**src/rtl/block_transfer_sequencer.sv**
```systemverilog
// block_transfer_sequencer: walks a 16-bit register mask lowest-first, emitting
// one (register, word address) transfer per accepted handshake.
// Optional writeback of the updated base address: define BLOCK_TRANSFER_WRITEBACK_EN.
module block_transfer_sequencer (
  input  logic        clk,
  input  logic        reset,
  input  logic        start,
  input  logic [15:0] reg_list,
  input  logic [31:0] base_addr,
  input  logic        up,
  input  logic        pre,
  input  logic        xfer_ready,
  output logic        xfer_valid,
  output logic [3:0]  reg_address,
  output logic [31:0] mem_addr,
  output logic        last,
  output logic        busy,
  output logic        done,
  output logic [4:0]  reg_count,
  output logic [31:0] wb_addr
);

  localparam int unsigned MASK_W = 16;
  localparam int unsigned ADDR_W = 32;
  localparam int unsigned IDX_W  = 4;
  localparam int unsigned CNT_W  = 5;

  typedef enum logic [1:0] {IDLE, XFER, DONE} state_t;

  state_t              state_q, state_d;
  logic [MASK_W-1:0]   pending_q, pending_d;
  logic [ADDR_W-1:0]   mem_addr_d;
  logic [CNT_W-1:0]    reg_count_d;
  logic [CNT_W-1:0]    list_count;
  logic [ADDR_W-1:0]   list_bytes;
  logic                xfer_valid_d, last_d, busy_d, done_d;
  logic [IDX_W-1:0]    reg_address_d;

  function automatic logic [CNT_W-1:0] popcount(input logic [MASK_W-1:0] m);
    logic [CNT_W-1:0] c;
    c = '0;
    for (int i = 0; i < int'(MASK_W); i++) c = c + CNT_W'(m[i]);
    return c;
  endfunction

  function automatic logic [IDX_W-1:0] lowest_set(input logic [MASK_W-1:0] m);
    logic [IDX_W-1:0] idx;
    idx = '0;
    for (int i = int'(MASK_W) - 1; i >= 0; i--) if (m[i]) idx = IDX_W'(i);
    return idx;
  endfunction

  function automatic logic one_left(input logic [MASK_W-1:0] m);
    return (m != '0) && ((m & (m - MASK_W'(1))) == '0);
  endfunction

  // Next-state, pending mask, address walk and registered output values.
  always_comb begin
    state_d     = state_q;
    pending_d   = pending_q;
    mem_addr_d  = mem_addr;
    reg_count_d = reg_count;
    list_count  = popcount(reg_list);
    list_bytes  = ADDR_W'(list_count) << 2;

    case (state_q)
      IDLE: begin
        if (start) begin
          pending_d   = reg_list;
          reg_count_d = list_count;
          // Lowest address of the block; transfers always ascend from here.
          case ({up, pre})
            2'b11:   mem_addr_d = base_addr + ADDR_W'(4);
            2'b10:   mem_addr_d = base_addr;
            2'b01:   mem_addr_d = base_addr - list_bytes;
            default: mem_addr_d = base_addr - list_bytes + ADDR_W'(4);
          endcase
          state_d = (list_count == '0) ? DONE : XFER;
        end
      end
      XFER: begin
        if (xfer_ready) begin
          pending_d  = pending_q & (pending_q - MASK_W'(1));
          mem_addr_d = mem_addr + ADDR_W'(4);
          if (one_left(pending_q)) state_d = DONE;
        end
      end
      DONE:    state_d = IDLE;
      default: state_d = IDLE;
    endcase

    xfer_valid_d  = (state_d == XFER);
    busy_d        = (state_d != IDLE);
    done_d        = (state_d == DONE);
    reg_address_d = lowest_set(pending_d);
    last_d        = (state_d == XFER) && one_left(pending_d);
  end

  // State and output registers; reset aborts any transfer at once.
  always_ff @(posedge clk or posedge reset) begin
    if (reset) begin
      state_q     <= IDLE;
      pending_q   <= '0;
      mem_addr    <= '0;
      reg_count   <= '0;
      xfer_valid  <= 1'b0;
      reg_address <= '0;
      last        <= 1'b0;
      busy        <= 1'b0;
      done        <= 1'b0;
    end else begin
      state_q     <= state_d;
      pending_q   <= pending_d;
      mem_addr    <= mem_addr_d;
      reg_count   <= reg_count_d;
      xfer_valid  <= xfer_valid_d;
      reg_address <= reg_address_d;
      last        <= last_d;
      busy        <= busy_d;
      done        <= done_d;
    end
  end

`ifdef BLOCK_TRANSFER_WRITEBACK_EN
  logic [ADDR_W-1:0] base_q, base_d;
  logic              up_q, up_d;
  logic [ADDR_W-1:0] wb_d;
  logic [ADDR_W-1:0] wb_bytes;

  // Latch base/direction at start; compute writeback as DONE is entered.
  always_comb begin
    base_d   = base_q;
    up_d     = up_q;
    wb_d     = wb_addr;
    if (state_q == IDLE && start) begin
      base_d = base_addr;
      up_d   = up;
    end
    wb_bytes = ADDR_W'(reg_count_d) << 2;
    if (state_d == DONE && state_q != DONE)
      wb_d = up_d ? (base_d + wb_bytes) : (base_d - wb_bytes);
  end

  // Writeback registers.
  always_ff @(posedge clk or posedge reset) begin
    if (reset) begin
      base_q  <= '0;
      up_q    <= 1'b0;
      wb_addr <= '0;
    end else begin
      base_q  <= base_d;
      up_q    <= up_d;
      wb_addr <= wb_d;
    end
  end
`else
  assign wb_addr = '0;
`endif

endmodule

```
**config.mk**
```make
export PLATFORM = asap7
export DESIGN_NAME = block_transfer_sequencer
export DESIGN_NICKNAME = d
export VERILOG_FILES = /design/src/rtl/block_transfer_sequencer.sv
export SDC_FILE = /design/constraint.sdc
export NUM_CORES = 1
export LEC_CHECK = 0
export BUFFER_PORTS_ARGS = -buffer_cell BUFx2_ASAP7_75t_R
export CORE_AREA = 1 1 16 16.2
export CORNER = BC
export DETAILED_ROUTE_END_ITERATION = 10
export DIE_AREA = 0 0 17 17.2
export MAX_ROUTING_LAYER = M5
export PLACE_DENSITY = 0.75
export SYNTH_ARGS = -nofsm -noshare
export SYNTH_HDL_FRONTEND = slang
export SYNTH_SLANG_ARGS = --single-unit
export TNS_END_PERCENT = 10
```
**constraint.sdc**
```tcl
# times in ps, capacitances in fF
create_clock -name clk -period 730 [get_ports clk]
set_clock_uncertainty 5 [all_clocks]
set_input_delay 36.5 -clock clk [delete_from_list [all_inputs] [get_ports clk]]
set_output_delay 36.5 -clock clk [all_outputs]
set_load 0.5 [all_outputs]
```
==> results of run 1 <==
-- sequential cells by signal (all words and copies together) (netlist names) --
register,count
busy,1
done,1
last,1
mem_addr,32
pending_q,16
reg_address,4
reg_count,5
xfer_valid,1
-- worst max path at each step --
stage                  from            to  slack (ps)  cells after the start
3_3_place_gp    reg_list[7]  mem_addr[27]         -22                     28
6_report       reg_list[11]  mem_addr[31]          28                     26
2_1_floorplan   reg_list[3]  mem_addr[27]         0.2                     24
5_1_grt        reg_list[11]  mem_addr[31]           1                     27
4_1_cts         reg_list[7]  mem_addr[27]          17                     28
3_5_place_dp    reg_list[7]  mem_addr[27]         -28                     28
-- placed cells by master (no fill, tap or decap), types with 5 or more instances in the layout --
cell,Yosys,routed
OR3x1,44,44
MAJx2,8,8
TIEHIx1,1,61
OAI21x1,26,26
BUFx2,79,99
AO211x2,5,5
AND4x1,21,20
AO221x1,16,16
AOI22x1,13,13
AO21x1,108,107
AND2x2,44,43
AO32x1,9,9
AND3x1,38,37
OR5x1,6,6
NOR2x1,44,44
OA21x2,61,61
BUFx4,1,9
AO22x1,12,12
NAND2x1,42,42
OR4x1,16,16
XNOR2x2,34,34
NAND3x1,5,5
AOI21x1,19,19
DFFASRHQNx1,61,61
AO31x2,8,8
OR2x2,18,18
OR3x4,5,5
INVx1,117,116
OA211x2,18,18
FAx1,11,11
XOR2x2,17,17
TIELOx1,1,32
AOI211x1,8,8
AND5x1,7,7
BUFx3,2,53
-- metal layers --
layer | up-vias | global-route usage [%]
M5 | 0 | 2.52
M2 | 5074 | 27.9
M7 | - | -
M3 | 700 | 20.6
M4 | 92 | 1.86
M6 | 0 | -
M1 | 3550 | -
-- logic make-up (layout without fill, tap and decap cells) --
| kind of cell | Yosys count | in the layout | share of synthesized area [%] |
|---|---|---|---|
| AO/OA/AOI/OAI | 315 | 315 | 32.7 |
| AND/OR/NAND/NOR | 302 | 302 | 25.8 |
| XOR/XNOR | 51 | 51 | 7.40 |
| flip-flops | 61 | 61 | 20.9 |
| adder cells (fa/ha/maj) | 19 | 19 | 2.98 |
| other | 2 | 93 | 0.0792 |
| buffers and inverters | 199 | 286 | 10.1 |
-- area by class of cell --
| cell class | count | area (um2) | share of cell area [%] |
|---|---|---|---|
| Tie cell | 93 | 4.07 | 3.24 |
| Tap cell | 112 | 3.27 | 2.60 |
| Multi-Input combinational cell | 687 | 76.2 | 60.7 |
| Inverter | 117 | 5.13 | 4.09 |
| Clock inverter | 4 | 0.292 | 0.232 |
| Clock buffer | 11 | 1.17 | 0.929 |
| Timing Repair Buffer | 154 | 12.2 | 9.74 |
| Sequential cell | 61 | 23.1 | 18.4 |
-- worst register-to-register path: cells and delay by family (launching register included) --
family	cells	stage delay [ps]
AO/OA/AOI/OAI	1	15
AND/OR/NAND/NOR	13	392
flip-flops	1	52
-- power groups by stage --
stage	registers [mW]	logic [mW]	clock network [mW]
final	0.272	0.917	0.0877
after global routing	0.277	0.955	0.0923
after CTS	0.272	0.914	0.0883
after detailed placement	0.274	0.911	0
after global placement	0.274	0.903	0
after floorplan	0.264	0.749	0
==> flow_metrics.py, run 1 <==
metrics = {
    "timing": {
        "tightest_slew_ps": 230,
        "timing.fmax_mhz": 1420,
        "drv_slew": 0,
        "hold_viol_final": 0,
        "grt_setup_unrepaired": "no",
        "timing.setup.tns_ps": 0,
        "min_period_over_period_pct": 96.2,
        "final-setup-viol-count": 0,
        "timing.hold.ws_ps": 4.49,
        "maxSlewHeadroom_pct": 28.1,
        "period_minus_slack_ps": 702,
        "finalWorstSetupSlack_ps": 28.1,
    },
    "cts": {
        "clock_sinks": 61,
        "cts_buffers": 9,
        "clockRootBuffer": "BUFx4",
        "cts.clk_slew.worst_paths_ps": 16,
        "cts_tree": "done",
        "cts_setup_buffers": 0,
        "clock_latency_ps": 48,
        "clockBufferDepth": 2,
        "cts_hold_buf": 0,
        "cts_max_level": 3,
        "cts_resized": 0,
    },
    "pwr": {
        "p_leak_nw": 73.9,
        "swShare_pct": 43.5,
        "total_power_mw": 1.28,
        "power.sequential.fraction_pct": 21.3,
        "intPower_uw": 722,
        "p_per_area_nw_per_um2": 10200,
        "switchingPower_uw": 556,
        "combPwrFrac_pct": 71.8,
        "pwr-share-clk_pct": 6.9,
        "ir_worst_vdd_mv": 3.52,
    },
    "synth": {
        "netlist_top_cells_count": "INVx1 (117), AO21x1 (108), BUFx2 (79), DFFASRHQNx1 (61), OA21x2 (61)",
        "yosysTopAreaCellShare_pct": 20.9,
        "synth_ff_type": "DFFASRHQNx1",
        "seq_area_frac_synth_pct": 20.9,
        "syn_area_per_cell_um2": 0.116,
        "ys_types": 48,
        "ys_seq_elements": 61,
        "ys_top_cells_by_area": "DFFASRHQNx1 (21%), AO21x1 (8.5%), OA21x2 (5.6%)",
        "yosys_warnings": 1,
        "synth_most_common_cell": "INVx1",
        "syn_area_um2": 111,
        "yosys.area.top_type": "DFFASRHQNx1",
        "synth_cells": 949,
        "synth-async-reset-ratio_pct": 100,
    },
    "detailed_routing": {
        "first_pass_iters": 4,
        "wl_m4_um": 319,
        "wl_m3_um": 1250,
        "vias": 9416,
        "m2_length_um": 992,
        "ant_nets": 0,
        "top_layer": "M5",
        "dr.first_iter.drc_count": 263,
        "wl_per_cell_um": 2.13,
        "viasPerCell": 7.60,
        "drt-total-wl_um": 2640,
        "drc": 0,
    },
    "worst_setup_path": {
        "r2r_slack_ps": 252,
        "required_ps": 757,
        "crit_path_end_kind": "register",
        "worstSetupStartpointType": "input port",
        "r2r_start": "mem_addr[5]",
        "path_buf_inv": 5,
        "crit_fanout": 9,
        "crit_family": "adder cells",
        "r2r_cells": 14,
        "path_class": "input port to register",
        "r2r_end": "mem_addr[30]",
        "cp_data_arrival_time_ps": 729,
        "slowest_delay_ps": 59,
        "worst_path_max_delay_cell": "FAx1",
        "worst_path_most_repeated_cell": "FAx1",
    },
    "grt": {
        "grt_use_total_pct": 14.0,
        "gr-total-overflow": 0,
        "grt_pass1_wl_um": 4140,
        "grt_max_degree": 62,
        "grt_pass1_vias": 8241,
    },
    "hold_path": {
        "min_from": "start",
        "holdPathStages": 2,
        "min_to": "busy",
        "hp-class": "input port to register",
    },
    "flow_run": {
        "timing.max_cap.violations": 0,
    },
    "floorplanning": {
        "initial_core_util_pct": 48.9,
        "core.rowCount": 56,
        "io_pins": 131,
        "die_y_um": 17.2,
        "core_area_um2": 226,
        "die_x_um": 17,
        "dieArea_um2": 292,
    },
    "cells_and_area": {
        "stdcell_count": 1239,
        "syn_to_final_growth_pct": 13.6,
        "antenna_cells": 0,
        "drive_gt1_share_pct": 36.4,
        "nets": 1188,
        "fin_area_um2": 126,
        "fin_util_pct": 55.5,
        "fillers": 1336,
    },
    "placement": {
        "dp_slack_ps": -27.7,
        "gp_congestion": 0.645,
        "dp_hpwl_um": 2050,
        "placedCellCount": 1221,
        "portBuffers": 98,
        "post_dp_cell_area_um2": 124,
    },
    "outcome": {
        "outcome": "complete, no violations",
    },
}
Power figures use the tool's default switching activity.
==> run 2, diff against run 1 <==
Settings changed: RECOVER_POWER from default to 50.
==> run 2 against run 1 <==
  * The run now ends with capacitance limit, slew limit unresolved
  * Global-route usage unchanged
  * First-iteration DRC count unchanged
  * Non-clock buffer count unchanged
  * Clock power about the same
  * Setup slack unchanged
  * Via count unchanged
  * Highest routed layer unchanged
  * Core utilization about the same
  * Sequential share of layout area about the same
==> flow_metrics.py, run 2 (same netlist as run 1, synthesis figures left out) <==
metrics = {
    "floorplanning": {
        "core_area_um2": 226,
        "io_pins": 131,
        "die_x_um": 17,
        "core.rowCount": 56,
        "die_y_um": 17.2,
        "initial_core_util_pct": 48.9,
        "dieArea_um2": 292,
    },
    "placement": {
        "dp_slack_ps": -27.7,
        "portBuffers": 98,
        "gp_congestion": 0.645,
        "post_dp_cell_area_um2": 124,
        "dp_hpwl_um": 2050,
    },
    "cells_and_area": {
        "antenna_cells": 0,
        "fillers": 1337,
        "fin_area_um2": 125,
        "nets": 1188,
        "multi_input_area_um2": 76.2,
        "layout.area.seq_um2": 23.1,
        "max_flop_register": "mem_addr",
        "syn_to_final_growth_pct": 13.6,
        "largest_reg_flops": 32,
        "layout_common_cells": "INVx1 (117), AO21x1 (107), BUFx2 (99)",
        "drive_gt1_share_pct": 36.3,
        "top_regs": "mem_addr: 32 flops, pending_q: 16 flops, reg_count: 5 flops",
        "layout_commonest_cell": "INVx1",
    },
    "worst_setup_path": {
        "r2r_slack_ps": 252,
        "r2r_cells": 14,
        "r2r_end": "mem_addr[30]",
        "cp_data_arrival_time_ps": 729,
        "worstSetupStartpointType": "input port",
        "r2r_start": "mem_addr[5]",
        "crit_fanout": 9,
        "crit_path_end_kind": "register",
        "required_ps": 757,
        "path_class": "input port to register",
    },
    "pwr": {
        "total_power_mw": 1.28,
        "power.sequential.fraction_pct": 21.4,
        "pwr-share-clk_pct": 6.9,
        "switchingPower_uw": 556,
        "ir_worst_vdd_mv": 3.52,
        "p_leak_nw": 73.9,
        "p_per_area_nw_per_um2": 10200,
        "swShare_pct": 43.5,
        "intPower_uw": 722,
        "combPwrFrac_pct": 71.8,
    },
    "grt": {
        "grt_pass1_vias": 8241,
        "gr-total-overflow": 0,
        "grt_use_total_pct": 14.0,
        "grt_pass1_wl_um": 4140,
        "grt_max_degree": 62,
    },
    "timing": {
        "hold_viol_final": 0,
        "min_period_over_period_pct": 96.2,
        "period_minus_slack_ps": 702,
        "grt_setup_unrepaired": "no",
        "tightest_slew_ps": 406,
        "finalWorstSetupSlack_ps": 28.1,
        "timing.hold.ws_ps": 4.49,
        "drv_slew": 62,
        "maxSlewHeadroom_pct": -26.8,
        "final-setup-viol-count": 0,
        "timing.fmax_mhz": 1420,
    },
    "hold_path": {
        "hp-class": "input port to register",
        "min_to": "busy",
        "min_from": "start",
        "holdPathStages": 2,
    },
    "detailed_routing": {
        "drt-total-wl_um": 2640,
        "viasPerCell": 7.60,
        "vias": 9416,
        "ant_nets": 0,
        "drc": 0,
        "first_pass_iters": 4,
        "dr.first_iter.drc_count": 263,
        "wl_per_cell_um": 2.13,
    },
    "outcome": {
        "outcome": "finished, violations left",
        "failed_checks": "capacitance limit, slew limit",
    },
    "cts": {
        "clockRootBuffer": "BUFx4",
        "cts_resized": 0,
        "clockBufferDepth": 2,
        "cts_buffers": 9,
        "clock_sinks": 61,
        "cts.clk_slew.worst_paths_ps": 16,
        "clock_latency_ps": 48,
        "cts_max_level": 3,
        "cts_tree": "done",
    },
    "flow_run": {
        "timing.max_cap.violations": 1,
    },
}
==> run 2: changes by cell type in the layout (fill, tap and decap cells not counted) <==
cell / delta
INVx1: +1
INVx2: -1
==> run 2: critical path, stage by stage <==
cell and delay [ps]:
BUFx2 14, FAx1 59, FAx1 48, INVx1 14
FAx1 37, INVx1 12, FAx1 52, AND2x2 24
FAx1 23, XNOR2x2 29, INVx1 6, OR4x1 30
AND2x2 20, FAx1 48, INVx1 11, AO21x2 20
NAND2x1 9, OR5x1 36, AO211x2 24, AOI211x1 29
OA211x2 40, AND2x4 21, AND4x2 28, XNOR2x2 26
OA21x2 17, OAI22x1 9
==> run 2: power groups by stage <==
stage               clock network [mW]  logic [mW]  registers [mW]
global route                    0.0923       0.954           0.277
detailed placement                   0       0.911           0.274
finish                          0.0877       0.917           0.273
CTS                             0.0883       0.914           0.272
floorplan                            0       0.749           0.264
global placement                     0       0.903           0.274
==> run 2: worst max-delay path by stage <==
stage / cells after the start / startpoint / end
final: 26 / reg_list[11] / mem_addr[31]
after global routing: 27 / reg_list[11] / mem_addr[31]
after CTS: 28 / reg_list[7] / mem_addr[27]
after detailed placement: 28 / reg_list[7] / mem_addr[27]
after global placement: 28 / reg_list[7] / mem_addr[27]
after floorplan: 24 / reg_list[3] / mem_addr[27]
==> run 2: area by class of cell <==
class / count / area share, %
Clock inverter: 4 / 0.232
Timing Repair Buffer: 154 / 9.74
Tie cell: 93 / 3.24
Clock buffer: 11 / 0.929
Multi-Input combinational cell: 687 / 60.8
Tap cell: 112 / 2.60
Sequential cell: 61 / 18.4
Inverter: 117 / 4.08
==> run 2: through the flow <==
step / std cells / setup TNS (ps) / util (%)
2_1_floorplan: 1040 / 0 / -
3_3_place_gp: 1221 / -252 / 54.7
3_5_place_dp: 1221 / -356 / 54.7
4_1_cts: 1236 / 0 / 55.4
5_1_grt: 1239 / 0 / 55.5
6_report: 1239 / 0 / 55.5
==> run 2: metal layers <==
layer | vias up | wire length, um | part of all wire [%] | GRT usage [%]
M1 | 3550 | - | - | -
M2 | 5074 | 992 | 38 | 27.9
M3 | 700 | 1250 | 47 | 20.6
M4 | 92 | 319 | 12 | 1.86
M5 | 0 | 75 | 2.8 | 2.52
M6 | 0 | 0 | 0 | -
M7 | - | 0 | 0 | -
==> run 2: repair_timing <==
action                     4_1_cts  5_1_grt
setup endpoints to repair        0       12
hold buffers                     0        0
setup buffers                    0        3
==> run 3, diff against run 2 <==
==> constraint.sdc (replaced) <==
# times in ps, capacitances in fF
create_clock -name clk -period 730 [get_ports clk]
set_clock_uncertainty 5 [all_clocks]
set_input_delay 0 -clock clk [delete_from_list [all_inputs] [get_ports clk]]
set_output_delay 0 -clock clk [all_outputs]
set_load 0.5 [all_outputs]
==> run 3 against run 2 <==
  * The run still ends with capacitance limit, slew limit unresolved
  * Sequential share of layout area is 0.37 points lower
  * Design area is 2.0% higher
  * Power is 0.85% higher
  * Register-to-register slack worse by 14 ps
  * Maximum frequency is 0.72% lower
  * Setup slack worse by 5.1 ps
  * Die area stayed put
  * First-iteration DRC count is 10% higher
  * Highest routed layer unchanged
==> flow_metrics.py, run 3 (same netlist as run 1, synthesis figures left out) <==
metrics = {
    "placement": {
        "portBuffers": 98,
        "dp_slack_ps": -20.4,
        "dp_hpwl_um": 2040,
        "post_dp_cell_area_um2": 120,
        "gp_congestion": 0.623,
    },
    "detailed_routing": {
        "viasPerCell": 7.49,
        "drc": 0,
        "ant_nets": 0,
        "wl_per_cell_um": 2.12,
        "first_pass_iters": 4,
        "drt-total-wl_um": 2710,
        "dr.first_iter.drc_count": 290,
        "vias": 9574,
    },
    "timing": {
        "min_period_over_period_pct": 96.9,
        "final-setup-viol-count": 0,
        "maxSlewHeadroom_pct": -22.7,
        "drv_slew": 62,
        "timing.hold.ws_ps": 0.0117,
        "period_minus_slack_ps": 707,
        "finalWorstSetupSlack_ps": 22.9,
        "hold_viol_final": 0,
        "timing.fmax_mhz": 1410,
        "tightest_slew_ps": 392,
    },
    "pwr": {
        "p_per_area_nw_per_um2": 10100,
        "ir_worst_vdd_mv": 3.29,
        "total_power_mw": 1.29,
        "p_leak_nw": 73.3,
    },
    "hold_path": {
        "holdPathStages": 5,
        "min_to": "mem_addr[8]",
        "hp-class": "input port to register",
        "min_from": "base_addr[8]",
    },
    "worst_setup_path": {
        "worst_path_max_delay_cell": "FAx1",
        "worstSetupStartpointType": "input port",
        "crit_path_end_kind": "register",
        "cp_data_arrival_time_ps": 736,
        "r2r_end": "mem_addr[31]",
        "slowest_delay_ps": 60,
        "worst_path_most_repeated_cell": "FAx1",
        "path_class": "input port to register",
        "required_ps": 759,
        "r2r_start": "mem_addr[5]",
        "crit_family": "adder cells",
        "path_buf_inv": 8,
        "r2r_cells": 15,
        "crit_cells": 29,
        "startpoint": "reg_list[1]",
        "r2r_slack_ps": 238,
        "crit_fanout": 11,
    },
    "cells_and_area": {
        "max_flop_register": "mem_addr",
        "layout_commonest_cell": "BUFx2",
        "fin_area_um2": 128,
        "syn_to_final_growth_pct": 15.9,
        "nets": 1227,
        "layout_common_cells": "BUFx2 (179), INVx1 (117), AO21x1 (108)",
        "fin_util_pct": 56.6,
        "largest_reg_flops": 32,
        "top_regs": "mem_addr: 32 flops, pending_q: 16 flops, reg_count: 5 flops",
        "drive_gt1_share_pct": 38.2,
        "antenna_cells": 0,
    },
    "cts": {
        "cts.clk_slew.worst_paths_ps": 18,
        "clockBufferDepth": 2,
        "clockRootBuffer": "BUFx4",
        "cts_buffers": 9,
        "cts_tree": "done",
        "cts_max_level": 3,
        "clock_latency_ps": 48,
        "clock_sinks": 61,
    },
    "grt": {
        "gr-total-overflow": 0,
        "grt_use_total_pct": 14.3,
        "grt_pass1_wl_um": 4200,
        "grt_pass1_vias": 8525,
        "grt_max_degree": 62,
    },
    "floorplanning": {
        "dieArea_um2": 292,
        "core.rowCount": 56,
        "initial_core_util_pct": 48.9,
        "io_pins": 131,
        "die_x_um": 17,
        "die_y_um": 17.2,
        "core_area_um2": 226,
    },
    "flow_run": {
        "timing.max_cap.violations": 1,
    },
    "outcome": {
        "failed_checks": "capacitance limit, slew limit",
        "outcome": "finished, violations left",
    },
}
==> run 3: changes by cell type in the layout (fill, tap and decap cells not counted), sizes merged <==
| cell | previous run | this run |
|---|---|---|
| CKINVDC | 0 | 1 |
| BUF | 165 | 204 |
==> run 3: metrics by stage <==
stage                     setup TNS, ps  instances
after detailed placement           -141       1178
after global routing              -1.77       1279
after global placement            -17.6       1178
final                                 0       1279
after floorplan                       0       1040
after CTS                             0       1274
==> run 3: final cells by class <==
type | count | area [um2]
Inverter | 117 | 5.12
Fill cell | 1296 | 98.1
Clock buffer | 11 | 1.39
Tap cell | 112 | 3.27
Timing Repair Buffer | 193 | 14.3
Clock inverter | 5 | 0.685
Tie cell | 93 | 4.07
Sequential cell | 61 | 23.1
Multi-Input combinational cell | 687 | 76.1
==> run 3: repair_timing <==
item,CTS,global route
hold buffers,80,1
setup buffers,0,4
endpoints found under the setup margin,0,15
gates resized for setup,0,0
endpoints found under the hold margin,67,6
==> run 3: layer usage <==
layer,track usage [%],vias up,wire (um)
M5,2.83,0,80
M4,1.36,92,292
M3,21.6,675,1310
M2,27.8,5178,1020
M7,-,-,0
M6,-,0,0
M1,-,3629,-
==> run 3: worst max path at each step <==
stage                               to  slack [ps]
after floorplan           mem_addr[31]          17
after global placement    mem_addr[27]          -7
after detailed placement  mem_addr[27]         -20
after CTS                 mem_addr[31]           5
after global routing      mem_addr[31]          -2
final                     mem_addr[31]          23
==> run 3: power by group <==
group	leakage, nW	internal [mW]	switching (mW)	total (mW)
logic	64.7	0.465	0.443	0.908
clock network	1.51	0.0528	0.0551	0.108
registers	7.09	0.209	0.0638	0.273
==> run 3: worst reg2reg max path: cells and delay by family, from the launching register on <==
family	cells	stage delay, ps
DFF	1	55
AOI/OAI and AO/OA	2	31
buffers and inverters	1	16
and+or+nand+nor	12	373
